<file path="config.mk">
export PLATFORM = asap7
export DESIGN_NAME = led_frame_timing_generator
export DESIGN_NICKNAME = d
export VERILOG_FILES = /design/src/rtl/led_timing_pkg.sv /design/src/rtl/strobe_divider.sv /design/src/rtl/led_frame_timing_generator.sv
export SDC_FILE = /design/constraint.sdc
export NUM_CORES = 1
export LEC_CHECK = 0
export ABC_AREA = 1
export BUFFER_PORTS_ARGS = -buffer_cell BUFx2_ASAP7_75t_R
export CORE_MARGIN = 3
export CORE_UTILIZATION = 40
export CORNER = TC
export CTS_CLUSTER_DIAMETER = 25
export DETAILED_ROUTE_END_ITERATION = 8
export PLACE_DENSITY_LB_ADDON = 0.25
export RECOVER_POWER = 50
export SYNTH_ARGS = -nofsm -noshare
export SYNTH_HDL_FRONTEND = slang
export SYNTH_SLANG_ARGS = --single-unit
</file>
<file path="constraint.sdc">
# times in ps, capacitances in fF
create_clock -name clock_12mhz -period 910 [get_ports clock_12mhz]
set_input_delay 45.5 -clock clock_12mhz [delete_from_list [all_inputs] [get_ports clock_12mhz]]
set_output_delay 45.5 -clock clock_12mhz [all_outputs]
set_load 2 [all_outputs]
</file>
<file path="src/rtl/led_timing_pkg.sv">
// Shared types, default timing constants and width helper for the LED frame timing core.
package led_timing_pkg;

  // Frame sequencer states.
  typedef enum logic [1:0] {
    IDLE   = 2'd0,
    STREAM = 2'd1,
    LATCH  = 2'd2
  } frame_state_e;

  // Default timing for a 12 MHz clock driving a 60-LED strip at 60 Hz.
  localparam int unsigned DEF_SEGMENT_DIV      = 4;
  localparam int unsigned DEF_SEGMENTS_PER_BIT = 4;
  localparam int unsigned DEF_BITS_PER_LED     = 24;
  localparam int unsigned DEF_LEDS_PER_FRAME   = 60;
  localparam int unsigned DEF_RESET_BITS       = 40;
  localparam int unsigned DEF_FRAME_DIV        = 200000;

  // Counter width for a modulus, never narrower than one bit.
  function automatic int unsigned clog2_w(input int unsigned n);
    return (n < 2) ? 1 : $clog2(n);
  endfunction

endpackage

</file>
<file path="src/rtl/strobe_divider.sv">
// Modulo-DIV counter with clear/advance and a registered terminal-count flag.
// last_next_c exposes the flag value for the next cycle so callers can
// build registered strobes aligned with the terminal cycle.
module strobe_divider
  import led_timing_pkg::*;
#(
  parameter int unsigned DIV = 4
) (
  input  logic                      clk,
  input  logic                      rst,
  input  logic                      clear,
  input  logic                      advance,
  output logic [clog2_w(DIV)-1:0]   count,
  output logic                      last,
  output logic                      last_next_c
);

  localparam int unsigned CW = clog2_w(DIV);

  logic [CW-1:0] count_q, count_d;
  logic          last_q, last_d;

  // Next count: clear wins, otherwise wrap at DIV-1 when advancing.
  always_comb begin
    count_d = count_q;
    if (clear) begin
      count_d = '0;
    end else if (advance) begin
      count_d = last_q ? '0 : count_q + CW'(1);
    end
    last_d = (count_d == CW'(DIV - 1));
  end

  // Count and terminal flag registers.
  always_ff @(posedge clk or posedge rst) begin
    if (rst) begin
      count_q <= '0;
      last_q  <= 1'b0;
    end else begin
      count_q <= count_d;
      last_q  <= last_d;
    end
  end

  assign count       = count_q;
  assign last        = last_q;
  assign last_next_c = last_d;

endmodule

</file>
<file path="src/rtl/led_frame_timing_generator.sv">
// Single-clock LED frame timing core: segment/bit/LED enable strobes and a
// STREAM -> LATCH -> IDLE frame sequencer started by a free-running frame tick.
// Optional feature: define LED_FRAME_OVERRUN_EN to add the sticky frame_overrun flag.
module led_frame_timing_generator
  import led_timing_pkg::*;
#(
  parameter int unsigned SEGMENT_DIV      = DEF_SEGMENT_DIV,
  parameter int unsigned SEGMENTS_PER_BIT = DEF_SEGMENTS_PER_BIT,
  parameter int unsigned BITS_PER_LED     = DEF_BITS_PER_LED,
  parameter int unsigned LEDS_PER_FRAME   = DEF_LEDS_PER_FRAME,
  parameter int unsigned RESET_BITS       = DEF_RESET_BITS,
  parameter int unsigned FRAME_DIV        = DEF_FRAME_DIV
) (
  input  logic                                 clock_12mhz,
  input  logic                                 reset,
  input  logic                                 enable,
  output logic                                 frame_start,
  output logic                                 bit_segment_strobe,
  output logic                                 bit_strobe,
  output logic                                 led_strobe,
  output logic [clog2_w(BITS_PER_LED)-1:0]     bit_index,
  output logic [clog2_w(LEDS_PER_FRAME)-1:0]   led_index,
  output logic                                 encoder_reset,
  output logic                                 busy
`ifdef LED_FRAME_OVERRUN_EN
  ,
  output logic                                 frame_overrun
`endif
);

  localparam int unsigned BIT_W     = clog2_w(BITS_PER_LED);
  localparam int unsigned LED_W     = clog2_w(LEDS_PER_FRAME);
  localparam int unsigned SEG_W     = clog2_w(SEGMENT_DIV);
  localparam int unsigned BSEG_W    = clog2_w(SEGMENTS_PER_BIT);
  localparam int unsigned LATCH_DIV = RESET_BITS * SEGMENT_DIV * SEGMENTS_PER_BIT;
  localparam int unsigned LATCH_W   = clog2_w(LATCH_DIV);
  localparam int unsigned FRAME_W   = clog2_w(FRAME_DIV);
  localparam int unsigned FRAME_LEN = SEGMENT_DIV * SEGMENTS_PER_BIT * BITS_PER_LED * LEDS_PER_FRAME;

  // A frame that cannot finish streaming before the next tick is a configuration error.
  if (FRAME_LEN >= FRAME_DIV) begin : g_frame_len_check
    $error("led_frame_timing_generator: frame length %0d must be below FRAME_DIV %0d",
           FRAME_LEN, FRAME_DIV);
  end

  frame_state_e state_q, state_d;

  logic frame_start_q, frame_start_d;
  logic seg_strobe_q, seg_strobe_d;
  logic bit_strobe_q, bit_strobe_d;
  logic led_strobe_q, led_strobe_d;
  logic encoder_reset_q, encoder_reset_d;
  logic busy_q, busy_d;

  logic stream_q, stream_d, latch_q, latch_d;
  logic frame_done_c;

  logic               frame_tick;
  logic               seg_last, seg_last_next;
  logic               bseg_last, bseg_last_next;
  logic [BIT_W-1:0]   bit_cnt;
  logic               bit_last, bit_last_next;
  logic [LED_W-1:0]   led_cnt;
  logic               led_last;
  logic               latch_last;

  logic [SEG_W-1:0]   seg_cnt_unused;
  logic [BSEG_W-1:0]  bseg_cnt_unused;
  logic               led_last_next_unused;
  logic [LATCH_W-1:0] latch_cnt_unused;
  logic               latch_last_next_unused;
  logic [FRAME_W-1:0] frame_cnt_unused;
  logic               frame_last_next_unused;

  assign stream_q     = (state_q == STREAM);
  assign stream_d     = (state_d == STREAM);
  assign latch_q      = (state_q == LATCH);
  assign latch_d      = (state_d == LATCH);
  assign frame_done_c = seg_last & bseg_last & bit_last & led_last;

  // Free-running frame timer; terminal count is the frame tick.
  strobe_divider #(.DIV(FRAME_DIV)) u_frame_div (
    .clk(clock_12mhz), .rst(reset), .clear(1'b0), .advance(1'b1),
    .count(frame_cnt_unused), .last(frame_tick), .last_next_c(frame_last_next_unused)
  );

  // Clock cycles within a segment.
  strobe_divider #(.DIV(SEGMENT_DIV)) u_seg_div (
    .clk(clock_12mhz), .rst(reset), .clear(~stream_d), .advance(stream_q),
    .count(seg_cnt_unused), .last(seg_last), .last_next_c(seg_last_next)
  );

  // Segments within a bit.
  strobe_divider #(.DIV(SEGMENTS_PER_BIT)) u_bseg_div (
    .clk(clock_12mhz), .rst(reset), .clear(~stream_d), .advance(seg_last),
    .count(bseg_cnt_unused), .last(bseg_last), .last_next_c(bseg_last_next)
  );

  // Bits within an LED; count is the MSB-first bit index.
  strobe_divider #(.DIV(BITS_PER_LED)) u_bit_div (
    .clk(clock_12mhz), .rst(reset), .clear(~stream_d), .advance(seg_last & bseg_last),
    .count(bit_cnt), .last(bit_last), .last_next_c(bit_last_next)
  );

  // LEDs within a frame.
  strobe_divider #(.DIV(LEDS_PER_FRAME)) u_led_div (
    .clk(clock_12mhz), .rst(reset), .clear(~stream_d),
    .advance(seg_last & bseg_last & bit_last),
    .count(led_cnt), .last(led_last), .last_next_c(led_last_next_unused)
  );

  // Latch duration counter.
  strobe_divider #(.DIV(LATCH_DIV)) u_latch_div (
    .clk(clock_12mhz), .rst(reset), .clear(~latch_d), .advance(latch_q),
    .count(latch_cnt_unused), .last(latch_last), .last_next_c(latch_last_next_unused)
  );

  // Frame sequencer next state; enable matters only on the tick cycle.
  always_comb begin
    state_d       = state_q;
    frame_start_d = 1'b0;
    case (state_q)
      IDLE: begin
        if (frame_tick && enable) begin
          state_d       = STREAM;
          frame_start_d = 1'b1;
        end
      end
      STREAM: begin
        if (frame_done_c) state_d = LATCH;
      end
      LATCH: begin
        if (latch_last) state_d = IDLE;
      end
      default: state_d = IDLE;
    endcase
  end

  // Registered strobes built from next-cycle terminal flags so they land on the terminal cycle.
  always_comb begin
    seg_strobe_d    = seg_last_next;
    bit_strobe_d    = seg_last_next & bseg_last_next;
    led_strobe_d    = seg_last_next & bseg_last_next & bit_last_next;
    encoder_reset_d = latch_d;
    busy_d          = (state_d != IDLE);
  end

  // State and output registers.
  always_ff @(posedge clock_12mhz or posedge reset) begin
    if (reset) begin
      state_q         <= IDLE;
      frame_start_q   <= 1'b0;
      seg_strobe_q    <= 1'b0;
      bit_strobe_q    <= 1'b0;
      led_strobe_q    <= 1'b0;
      encoder_reset_q <= 1'b0;
      busy_q          <= 1'b0;
    end else begin
      state_q         <= state_d;
      frame_start_q   <= frame_start_d;
      seg_strobe_q    <= seg_strobe_d;
      bit_strobe_q    <= bit_strobe_d;
      led_strobe_q    <= led_strobe_d;
      encoder_reset_q <= encoder_reset_d;
      busy_q          <= busy_d;
    end
  end

`ifdef LED_FRAME_OVERRUN_EN
  logic frame_overrun_q, frame_overrun_d;

  // Sticky flag for ticks dropped because a frame or latch was still running.
  always_comb begin
    frame_overrun_d = frame_overrun_q | (frame_tick & (state_q != IDLE));
  end

  // Overrun flag register, cleared only by reset.
  always_ff @(posedge clock_12mhz or posedge reset) begin
    if (reset) frame_overrun_q <= 1'b0;
    else       frame_overrun_q <= frame_overrun_d;
  end

  assign frame_overrun = frame_overrun_q;
`endif

  assign frame_start        = frame_start_q;
  assign bit_segment_strobe = seg_strobe_q;
  assign bit_strobe         = bit_strobe_q;
  assign led_strobe         = led_strobe_q;
  assign bit_index          = bit_cnt;
  assign led_index          = led_cnt;
  assign encoder_reset      = encoder_reset_q;
  assign busy               = busy_q;

endmodule

</file>
==> reports/metrics.yaml, run 1 <==
critical_path:
  r2r_end: "u_led_div.last"
  path_class: "reg2reg"
  cp-end-kind: "flop"
  crit_arrival_ps: 386
  reg2reg_slack_ps: 566
  rr_worst_depth: 7
  path_max_fanout: 11
  worstSetupStartpointType: "flop"
  crit_required_ps: 952
  rr_startpoint: "u_frame_div.last"
grt:
  grt_pass1_wl_um: 1210
  grt_pass1_vias: 2610
  grt_max_degree: 56
  grt_overflow: 0
  grt_usage_pct: 3.20
routing:
  firstDrtPassIters: 3
  routed_via_density: 5.75
  drc: 0
  post_drt_wl_per_cell_um: 1.51
  drtAntennaViolNets: 0
  dr_wl_m3_um: 381
  wl_m2_um: 276
  m4RoutedLength_um: 48
  vias: 2749
  highest_layer: "M5"
  totalWireLength_um: 720
  drt-initial-drc-count: 85
timing:
  rsz0062_at_grt: "false"
  tns_ps: 0
  min_period_ps: 344
  finalSetupViolCount: 0
  relSlewSlack_pct: -47.2
  period_share_pct: 37.8
  max_freq_mhz: 2900
  skew_ps: 4.07
  tightest_slew_ps: 471
  report.final.slew_viol_count: 56
  hold_viol_final: 0
logic_synthesis:
  synthCells: 325
  syn-cell-area_um2: 45.9
  yosys_warnings: 1
  async_flop_share_pct: 100
  yosysUniqueCellTypes: 31
  ys_ff_latch: 55
  ys_top_cells_by_area: "DFFASRHQNx1 45%, NOR2x1 7.4%, NAND2x1 6.9%"
  yosysTopAreaCell: "DFFASRHQNx1"
  synth.top_cell.area_share_pct: 45.5
  synth_ff_type: "DFFASRHQNx1"
  yosysSeqAreaShare_pct: 45.5
  syn_avg_cell_area_um2: 0.141
place:
  io_buffer_count: 19
  gp_congestion: 0.487
  hpwlAfterDp_um: 568
status:
  violations: "capacitance limit, slew limit"
  outcome: "complete, but fails checks"
worst_hold_path:
  hold_path.class: "in2reg"
  holdPathStages: 2
  min-delay-start: "enable"
  hold_end: "frame_start"
job:
  maxCapViolCount: 1
cts:
  cts_resized: 0
  hold_buffers: 0
  cts_tree: "built"
  clkSinkCount: 55
  cts_setup_buffers: 0
  clockRootBuffer: "BUFx4"
  clk_latency_ps: 58
  ctsLongestPathBuffers: 2
  cts_made_buffers: 5
  clk_pin_slew_worst_paths_ps: 29
  htreeDepth: 2
finish:
  layout.nets: 404
  syn2layout_area_growth_pct: 14.0
  drive_gt1_share_pct: 20.4
  antenna_cells: 0
  fillers: 598
floorplan:
  initial_core_util_pct: 42.0
  rows: 38
  die_w_um: 16.7
  core_um2: 109
  dieArea_um2: 279
  die_h_um: 16.7
  io_pins: 20
power_and_ir_drop:
  power_density_nw_per_um2: 1580
  p_leak_nw: 35.9
  power_uw: 82.5
  ir_drop_v: 0.000708
==> cells in the final DEF (no fill, tap or decap), types with 6 or more instances in the layout <==
cell / n
AND2x2: 17
BUFx2: 20
AND3x1: 16
TIEHIx1: 55
DFFASRHQNx1: 55
OR3x1: 7
NOR2x1: 40
OAI21x1: 14
NAND2x1: 36
NOR3x1: 6
NAND3x1: 15
INVx1: 58
AOI21x1: 9
AO21x1: 9
==> layer usage <==
metal  global-route usage [%]  vias to the layer above
M3                       6.82                       85
M4                       1.32                       18
M5                      0.619                        0
M1                          -                     1088
M7                          0                        -
M2                       6.63                     1558
M6                          0                        0
==> metrics by stage <==
stage | hold WS, ps | cell area, µm² | utilization (%) | instances | setup WS, ps
global placement | 72.0 | 51.5 | 47.1 | 470 | 573
finish | 4.61 | 52.3 | 47.9 | 478 | 566
global route | 1.88 | 52.3 | 47.9 | 478 | 550
floorplan | 52.3 | 48.2 | - | 379 | 611
detailed placement | 72.3 | 51.5 | 47.1 | 470 | 567
CTS | 3.99 | 52.4 | 48.0 | 478 | 565
==> power by group <==
part,switching (mW),internal (mW),total [mW]
clock network,0.0215,0.0184,0.0399
logic,0.00307,0.000124,0.00322
registers,0,0.0394,0.0394
total,0.0245,0.0579,0.0825
==> cell families (layout without fill, tap and decap cells) <==
family	count (synthesis)	after routing	share of synthesized area (%)
xor+xnor	7	7	2.45
compound gates	36	36	8.46
buf+inv	70	93	7.57
flops	55	55	45.5
simple gates	156	156	36.0
other cells	1	55	0.0954
==> critical path, stage by stage, from the launching register on <==
cell and delay [ps]:
DFFASRHQNx1 104, INVx3 44, AND4x2 47, AOI21x1 27, INVx5 20, NAND2x2 21
OR3x1 43, NOR3x2 16
==> cell usage after synthesis, types with 2 or more instances <==
master       number
INVx3             2
NAND2x2           5
AO21x1            9
AND4x2            2
NOR2x2            6
OA21x2            4
INVx1            58
NAND3x1          15
OR3x1             7
AND2x2           17
DFFASRHQNx1      55
XNOR2x2           2
XOR2x2            5
NOR2x1           39
BUFx3             2
AOI21x1           9
NOR3x2            2
NAND2x1          36
OAI21x1          14
AND3x1           16
INVx2             5
NOR3x1            6
==> how the worst max path moves through the flow <==
stage | endpoint | slack, ps | depth (start not counted) | start
finish | u_led_div.last | 566 | 7 | u_frame_div.last
floorplan | u_frame_div.last | 611 | 9 | u_frame_div.count[0]
global route | led_strobe | 550 | 8 | u_frame_div.last
detailed placement | u_led_div.last | 567 | 7 | u_frame_div.last
global placement | u_led_div.last | 573 | 7 | u_frame_div.last
CTS | u_led_div.last | 565 | 7 | u_frame_div.last
==> sequential cells by signal (all words and copies together), names as in the netlist, 2 cells and up <==
name               flops
u_bseg_div.count       2
u_seg_div.count        2
u_led_div.count        6
u_latch_div.count     10
u_bit_div.count        5
u_frame_div.count     18
==> cell type report <==
| class | count | area (µm²) | area share [%] |
|---|---|---|---|
| sequential | 55 | 20.8 | 39.9 |
| tap | 76 | 2.22 | 4.24 |
| clock buffer | 8 | 0.933 | 1.78 |
| tie | 55 | 2.41 | 4.60 |
| timing repair buffer | 19 | 1.39 | 2.65 |
| multi-input combinational | 199 | 21.4 | 41.0 |
| inverter | 66 | 3.08 | 5.88 |
Note: power is estimated with default switching activity, not from simulation.
==> run 2: changes to the inputs <==
ABC_AREA = 0   (was 1)
clock period = 360 ps   (was 910 ps; I/O delays follow)
==> run 2 against run 1 <==
The flow still finishes with violations (capacitance limit, slew limit). Die area decreased by 7.2%. Sequential power increased to 2.5 times the previous value. Worst setup slack got worse by 540 ps. Clock skew increased by 3.3 ps. Register-to-register slack got worse by 540 ps. Combinational power increased to 2.6 times the previous value. Count of clock-buffer cells in the layout decreased by 3. Worst hold slack improved by 10 ps. Cell count decreased by 13%. Flip-flop and latch count unchanged. Sequential share of layout area increased by 4.7 points. Synthesized cell count decreased by 18%. Largest power group is now registers.
==> reports/metrics.yaml, run 2 <==
cts:
  cts_tree: "built"  # unchanged
  ctsLongestPathBuffers: 2  # unchanged
  cts_setup_buffers: 0  # unchanged
  clkSinkCount: 55  # unchanged
  clk_pin_slew_worst_paths_ps: 49  # was 29 ps
  cts_made_buffers: 5  # unchanged
  cts_resized: 0  # unchanged
  clk_latency_ps: 60  # was 58 ps
  htreeDepth: 2  # unchanged
  clockRootBuffer: "BUFx2"  # was BUFx4
  hold_buffers: 2  # was 0
logic_synthesis:
  synth_ff_type: "DFFASRHQNx1"  # unchanged
  yosysTopAreaCell: "DFFASRHQNx1"  # unchanged
  ys_top_cells_by_area: "DFFASRHQNx1 51%, AND3x1 6.2%, AND2x2 3.4%"  # was DFFASRHQNx1 45%, NOR2x1 7.4%, NAND2x1 6.9%
  yosysSeqAreaShare_pct: 51.2  # was 45.5%
  synth_commonest_cells: "55 x DFFASRHQNx1, 31 x INVx1, 29 x AND3x1, 16 x AND2x2, 16 x NAND2x1"  # was 58 x INVx1, 55 x DFFASRHQNx1, 39 x NOR2x1, 36 x NAND2x1, 17 x AND2x2
  ys_ff_latch: 55  # unchanged
  yosysUniqueCellTypes: 32  # was 31
  synth.top_cell.area_share_pct: 51.2  # was 45.5%
  syn-cell-area_um2: 40.7  # was 45.9 µm²
  async_flop_share_pct: 100  # unchanged
  yosysMostFrequentCell: "DFFASRHQNx1"  # was INVx1
  syn_avg_cell_area_um2: 0.154  # was 0.141 µm²
  yosys_warnings: 1  # unchanged
  synthCells: 265  # was 325
critical_path:
  cpLargestDelayFamily: "simple AND/OR/NAND/NOR gates"  # unchanged
  worstSetupStartpointType: "flop"  # unchanged
  crit_cells: 5  # was 7
  cp-end-kind: "flop"  # unchanged
  crit_required_ps: 404  # was 952 ps
  rr_worst_depth: 5  # was 7
  critical_path.max_stage_delay_ps: 80  # was 104 ps
  reg2reg_slack_ps: 21  # was 566 ps
  path_common_cell: "OR4x1"
  cp_cell_sequence: "OR4x1 -> OR4x1 -> OR4x1 -> XOR2x2 -> AND2x4"  # was INVx3 -> AND4x2 -> AOI21x1 -> INVx5 -> NAND2x2 -> OR3x1 -> NOR3x2
  crit_buf_inv: 0  # was 2
  cp_slowest_cell: "DFFASRHQNx1"  # unchanged
  crit_arrival_ps: 383  # was 386 ps
  path_max_fanout: 10  # was 11
  path_class: "reg2reg"  # unchanged
routing:
  drtAntennaViolNets: 0  # unchanged
  drt-initial-drc-count: 39  # was 85
  post_drt_wl_per_cell_um: 1.62  # was 1.51 µm
  routed_via_density: 6.24  # was 5.75
  totalWireLength_um: 672  # was 720 µm
  drc: 0  # unchanged
  firstDrtPassIters: 2  # was 3
  vias: 2596  # was 2749
power_and_ir_drop:
  p_leak_nw: 33.6  # was 35.9 nW
  switchingPower_uw: 63.8  # was 24.5 µW
  internal_power_uw: 117  # was 57.9 µW
  ir_drop_v: 0.00178  # was 0.000708 V
  swShare_pct: 35.4  # was 29.7%
  comb_power_share_pct: 4.6  # was 3.9%
  p_seq_share_pct: 54.9  # was 47.7%
  clkPwrFrac_pct: 40.5  # was 48.4%
  power_density_nw_per_um2: 3850  # was 1580 nW/µm²
worst_hold_path:
  holdPathStages: 4  # was 2
  hold_path.class: "in2reg"  # unchanged
grt:
  grt_max_degree: 56  # unchanged
  grt_overflow: 0  # unchanged
  grt_pass1_wl_um: 1110  # was 1210 µm
  grt_pass1_vias: 2372  # was 2610
  grt_usage_pct: 3.13  # was 3.20%
floorplan:
  die_w_um: 16.1  # was 16.7 µm
  io_pins: 20  # unchanged
  core_um2: 97.6  # was 109 µm²
  rows: 36  # was 38
  dieArea_um2: 259  # was 279 µm²
  die_h_um: 16.1  # was 16.7 µm
  initial_core_util_pct: 41.7  # was 42.0%
timing:
  tns_ps: 0  # unchanged
  setup_slack_ps: 21.0  # was 566 ps
  max_freq_mhz: 2950  # was 2900 MHz
  skew_ps: 7.41  # was 4.07 ps
  tightest_slew_ps: 473  # was 471 ps
  min_period_ps: 339  # was 344 ps
  relSlewSlack_pct: -47.9  # was -47.2%
  report.final.slew_viol_count: 56  # unchanged
  hold_viol_final: 0  # unchanged
  finalSetupViolCount: 0  # unchanged
  period_share_pct: 94.2  # was 37.8%
  rsz0062_at_grt: "false"  # unchanged
finish:
  antenna_cells: 0  # unchanged
  layoutNonFillerInstCount: 416  # was 478
  largest_reg_flops: 18  # unchanged
  syn2layout_area_growth_pct: 15.0  # was 14.0%
  drive_gt1_share_pct: 26.5  # was 20.4%
  layout.nets: 347  # was 404
  layout_common_cells: "55 x DFFASRHQNx1, 55 x TIEHIx1, 31 x INVx1, 29 x AND3x1, 27 x BUFx2"  # was 58 x INVx1, 55 x DFFASRHQNx1, 55 x TIEHIx1, 40 x NOR2x1, 36 x NAND2x1
  fin_area_um2: 46.8  # was 52.3 µm²
place:
  placed_cell_area_um2: 46.2  # was 51.5 µm²
  dp.cells: 407  # was 470
  hpwlAfterDp_um: 503  # was 568 µm
  pre_cts_slack_ps: 28.7  # was 567 ps
  gp_congestion: 0.531  # was 0.487
  io_buffer_count: 19  # unchanged
job:
  maxCapViolCount: 1  # unchanged
status:
  outcome: "complete, but fails checks"  # unchanged
  violations: "capacitance limit, slew limit"  # unchanged
==> run 2: final timing paths <==
check                                              to                 start
worst max-delay path            u_frame_div.count[17]  u_frame_div.count[5]
worst min-delay path                      frame_start                enable
worst max register to register  u_frame_div.count[17]  u_frame_div.count[5]
worst min register to register   u_latch_div.count[8]  u_latch_div.count[8]
max in group asynchronous        u_frame_div.count[1]                 reset
min in group asynchronous       u_frame_div.count[10]                 reset
==> run 2: logic make-up after synthesis <==
kind of cell / synth area share [%]
flops: 51.2
simple gates: 28.7
xor+xnor: 4.33
buf+inv: 6.05
compound gates: 9.59
other cells: 0.107
==> run 2: stage by stage <==
step	hold slack, ps	power, mW	utilization, %
floorplan	40.6	0.110	-
global placement	52.9	0.111	47.3
detailed placement	53.6	0.111	47.3
CTS	11.6	0.183	48.0
global route	12.5	0.188	48.0
finish	15.0	0.180	48.0
==> run 2: power by group through the flow <==
stage	sequential, mW	clock [mW]	combinational [mW]
2_1_floorplan	0.103	0	0.00687
3_3_place_gp	0.103	0	0.00800
3_5_place_dp	0.103	0	0.00801
4_1_cts	0.0989	0.0754	0.00836
5_1_grt	0.0990	0.0799	0.00926
6_report	0.0990	0.0731	0.00835
==> run 2: area by class of cell <==
class,count,area (µm²)
clock buffer,5,0.365
fill,525,50.8
clock inverter,2,0.160
sequential,55,20.8
multi-input combinational,167,17.4
tie,55,2.41
inverter,32,1.46
tap,72,2.10
timing repair buffer,28,2.13
==> run 2: routing by layer <==
metal / wire [µm] / track usage [%] / vias up
M4: 35 / 0.956 / 16
M2: 288 / 7.23 / 1479
M5: 7 / 0.546 / 0
M3: 341 / 6.32 / 99
M1: - / - / 1002
M7: 0 / 0 / -
M6: 0 / 0 / 0
==> run 2: worst min-delay path, delay by kind of cell <==
family | cells | cell delay, ps
buffers and inverters | 3 | 49
AND/OR/NAND/NOR | 1 | 27
==> run 3: changes to the inputs <==
CELL_PAD_IN_SITES_DETAIL_PLACEMENT = 0   (was unset)
CELL_PAD_IN_SITES_GLOBAL_PLACEMENT = 1   (was unset)
==> run 3 against run 2 <==
The flow still finishes with violations (capacitance limit, slew limit). Worst hold slack worse by 0.32 ps. Clock power rose by 27%. Via count decreased by 3.5%. Fmax increased by 4.1%. Clock skew rose by 0.15 ps. Final area is 0.62% higher. Cell count rose by 0.24%. Sequential share of layout area decreased by 0.28 points. Flip-flop and latch count is the same. Sequential power is essentially flat. Highest routed layer unchanged.
==> reports/metrics.yaml, run 3 (synthesized netlist as in run 2, its figures left out) <==
routing:
  drc: 0  # unchanged
  totalWireLength_um: 661  # was 672 µm
  post_drt_wl_per_cell_um: 1.59  # was 1.62 µm
  firstDrtPassIters: 2  # unchanged
  vias: 2506  # was 2596
  routed_via_density: 6.01  # was 6.24
  dr_wl_m3_um: 321  # was 341 µm
  drt-initial-drc-count: 47  # was 39
  m4RoutedLength_um: 24  # was 35 µm
  wl_m2_um: 302  # was 288 µm
  drtAntennaViolNets: 0  # unchanged
timing:
  hold_viol_final: 0  # unchanged
  skew_ps: 7.56  # was 7.41 ps
  tightest_slew_ps: 470  # was 473 ps
  period_share_pct: 90.5  # was 94.2%
  rsz0062_at_grt: "false"  # unchanged
  min_period_ps: 326  # was 339 ps
  tns_ps: 0  # unchanged
  finalSetupViolCount: 0  # unchanged
  max_freq_mhz: 3070  # was 2950 MHz
  report.final.slew_viol_count: 56  # unchanged
  relSlewSlack_pct: -46.8  # was -47.9%
finish:
  antenna_cells: 0  # unchanged
  fin_util_pct: 48.3  # was 48.0%
  layout_common_cells: "55 x DFFASRHQNx1, 55 x TIEHIx1, 31 x INVx1, 29 x AND3x1, 27 x BUFx2"  # unchanged
  syn2layout_area_growth_pct: 15.7  # was 15.0%
  fillers: 515  # was 525
  layout.nets: 347  # unchanged
  drive_gt1_share_pct: 26.7  # was 26.5%
  fin_area_um2: 47.1  # was 46.8 µm²
  largest_reg_flops: 18  # unchanged
critical_path:
  crit_required_ps: 404  # about the same
  path_common_cell: "OR4x1"  # unchanged
  rr_startpoint: "u_frame_div.count[7]"  # was u_frame_div.count[5]
  crit_arrival_ps: 369  # was 383 ps
  cp_cell_sequence: "OR4x2 -> OR4x1 -> OR4x1 -> XOR2x2 -> AND2x4"  # was OR4x1 -> OR4x1 -> OR4x1 -> XOR2x2 -> AND2x4
  rr_worst_depth: 5  # unchanged
  critical_path.max_stage_delay_ps: 76  # was 80 ps
  cp-end-kind: "flop"  # unchanged
  startpoint: "u_frame_div.count[7]"  # was u_frame_div.count[5]
  cp_slowest_cell: "DFFASRHQNx1"  # unchanged
  worstSetupStartpointType: "flop"  # unchanged
  path_max_fanout: 10  # unchanged
  path_class: "reg2reg"  # unchanged
place:
  io_buffer_count: 19  # unchanged
  hpwlAfterDp_um: 485  # was 503 µm
  placed_cell_area_um2: 46.2  # unchanged
  gp_congestion: 0.522  # was 0.531
floorplan:
  initial_core_util_pct: 41.7  # unchanged
  die_h_um: 16.1  # unchanged
  core_um2: 97.6  # unchanged
  dieArea_um2: 259  # unchanged
  rows: 36  # unchanged
  io_pins: 20  # unchanged
  die_w_um: 16.1  # unchanged
power_and_ir_drop:
  switchingPower_uw: 63.9  # was 63.8 µW
  swShare_pct: 31.9  # was 35.4%
  power_density_nw_per_um2: 4240  # was 3850 nW/µm²
  p_seq_share_pct: 49.5  # was 54.9%
  internal_power_uw: 136  # was 117 µW
  clkPwrFrac_pct: 46.3  # was 40.5%
  comb_power_share_pct: 4.2  # was 4.6%
  p_leak_nw: 34.1  # was 33.6 nW
  ir_drop_v: 0.00159  # was 0.00178 V
cts:
  ctsLongestPathBuffers: 2  # unchanged
  clk_pin_slew_worst_paths_ps: 49  # about the same
  clk_latency_ps: 59  # was 60 ps
  clkSinkCount: 55  # unchanged
  cts_setup_buffers: 0  # unchanged
  cts_made_buffers: 5  # unchanged
  cts_tree: "built"  # unchanged
  clockRootBuffer: "BUFx2"  # unchanged
  htreeDepth: 2  # unchanged
grt:
  grt_max_degree: 56  # unchanged
  grt_pass1_wl_um: 1090  # was 1110 µm
  grt_usage_pct: 3.12  # was 3.13%
  grt_overflow: 0  # unchanged
  grt_pass1_vias: 2292  # was 2372
worst_hold_path:
  min-delay-start: "enable"  # unchanged
  holdPathStages: 4  # unchanged
  hold_path.class: "in2reg"  # unchanged
job:
  maxCapViolCount: 1  # unchanged
status:
  violations: "capacitance limit, slew limit"  # unchanged
  outcome: "complete, but fails checks"  # unchanged
[run 3: layout make-up]
class	count	area [µm²]	area share [%]
tap	72	2.10	4.45
clock inverter	1	0.0729	0.155
tie	55	2.41	5.10
inverter	32	1.46	3.09
sequential	55	20.8	44.2
multi-input combinational	167	17.4	36.9
timing repair buffer	28	2.13	4.52
clock buffer	7	0.744	1.58
[run 3: power groups by stage]
stage,registers (mW),clock network [mW],logic [mW]
finish,0.0990,0.0926,0.00833
global route,0.0990,0.0997,0.00926
CTS,0.0989,0.0955,0.00838
detailed placement,0.103,0,0.00804
global placement,0.103,0,0.00800
floorplan,0.103,0,0.00687
[run 3: timing repair]
item                                   CTS  global route
resized for setup                        0             0
hold buffers                             2             0
endpoints found under the hold margin    1             0
[run 3: through the flow]
stage	total power, mW	hold slack (ps)	std cells	setup WS, ps
2_1_floorplan	0.110	40.6	319	48.6
6_report	0.200	14.6	417	34.3
3_5_place_dp	0.111	53.4	407	45.1
5_1_grt	0.208	10.8	417	27.1
4_1_cts	0.203	12.2	417	35.6
3_3_place_gp	0.111	53.6	407	48.0
[run 3: per-layer routing]
metal | global-route usage, % | part of all wire [%] | vias up
M1 | - | - | 1003
M2 | 7.52 | 46 | 1421
M3 | 5.93 | 49 | 65
M4 | 0.926 | 3.6 | 17
M5 | 0.728 | 2.0 | 0
M6 | 0 | 0 | 0
M7 | 0 | 0 | -
[run 3: final timing paths]
check                                   endpoint  slack, ps
min                                  frame_start         15
max in group asynchronous     u_led_div.count[5]        210
min reg2reg                 u_latch_div.count[8]         71
max                        u_frame_div.count[17]         34
max reg2reg                u_frame_div.count[17]         34
min in group asynchronous   u_latch_div.count[7]         70
[run 3: worst max-delay path: cells and delay by family (launching register included)]
family	cells	cell delay [ps]
flops	1	76
simple gates	4	197
xor+xnor	1	36
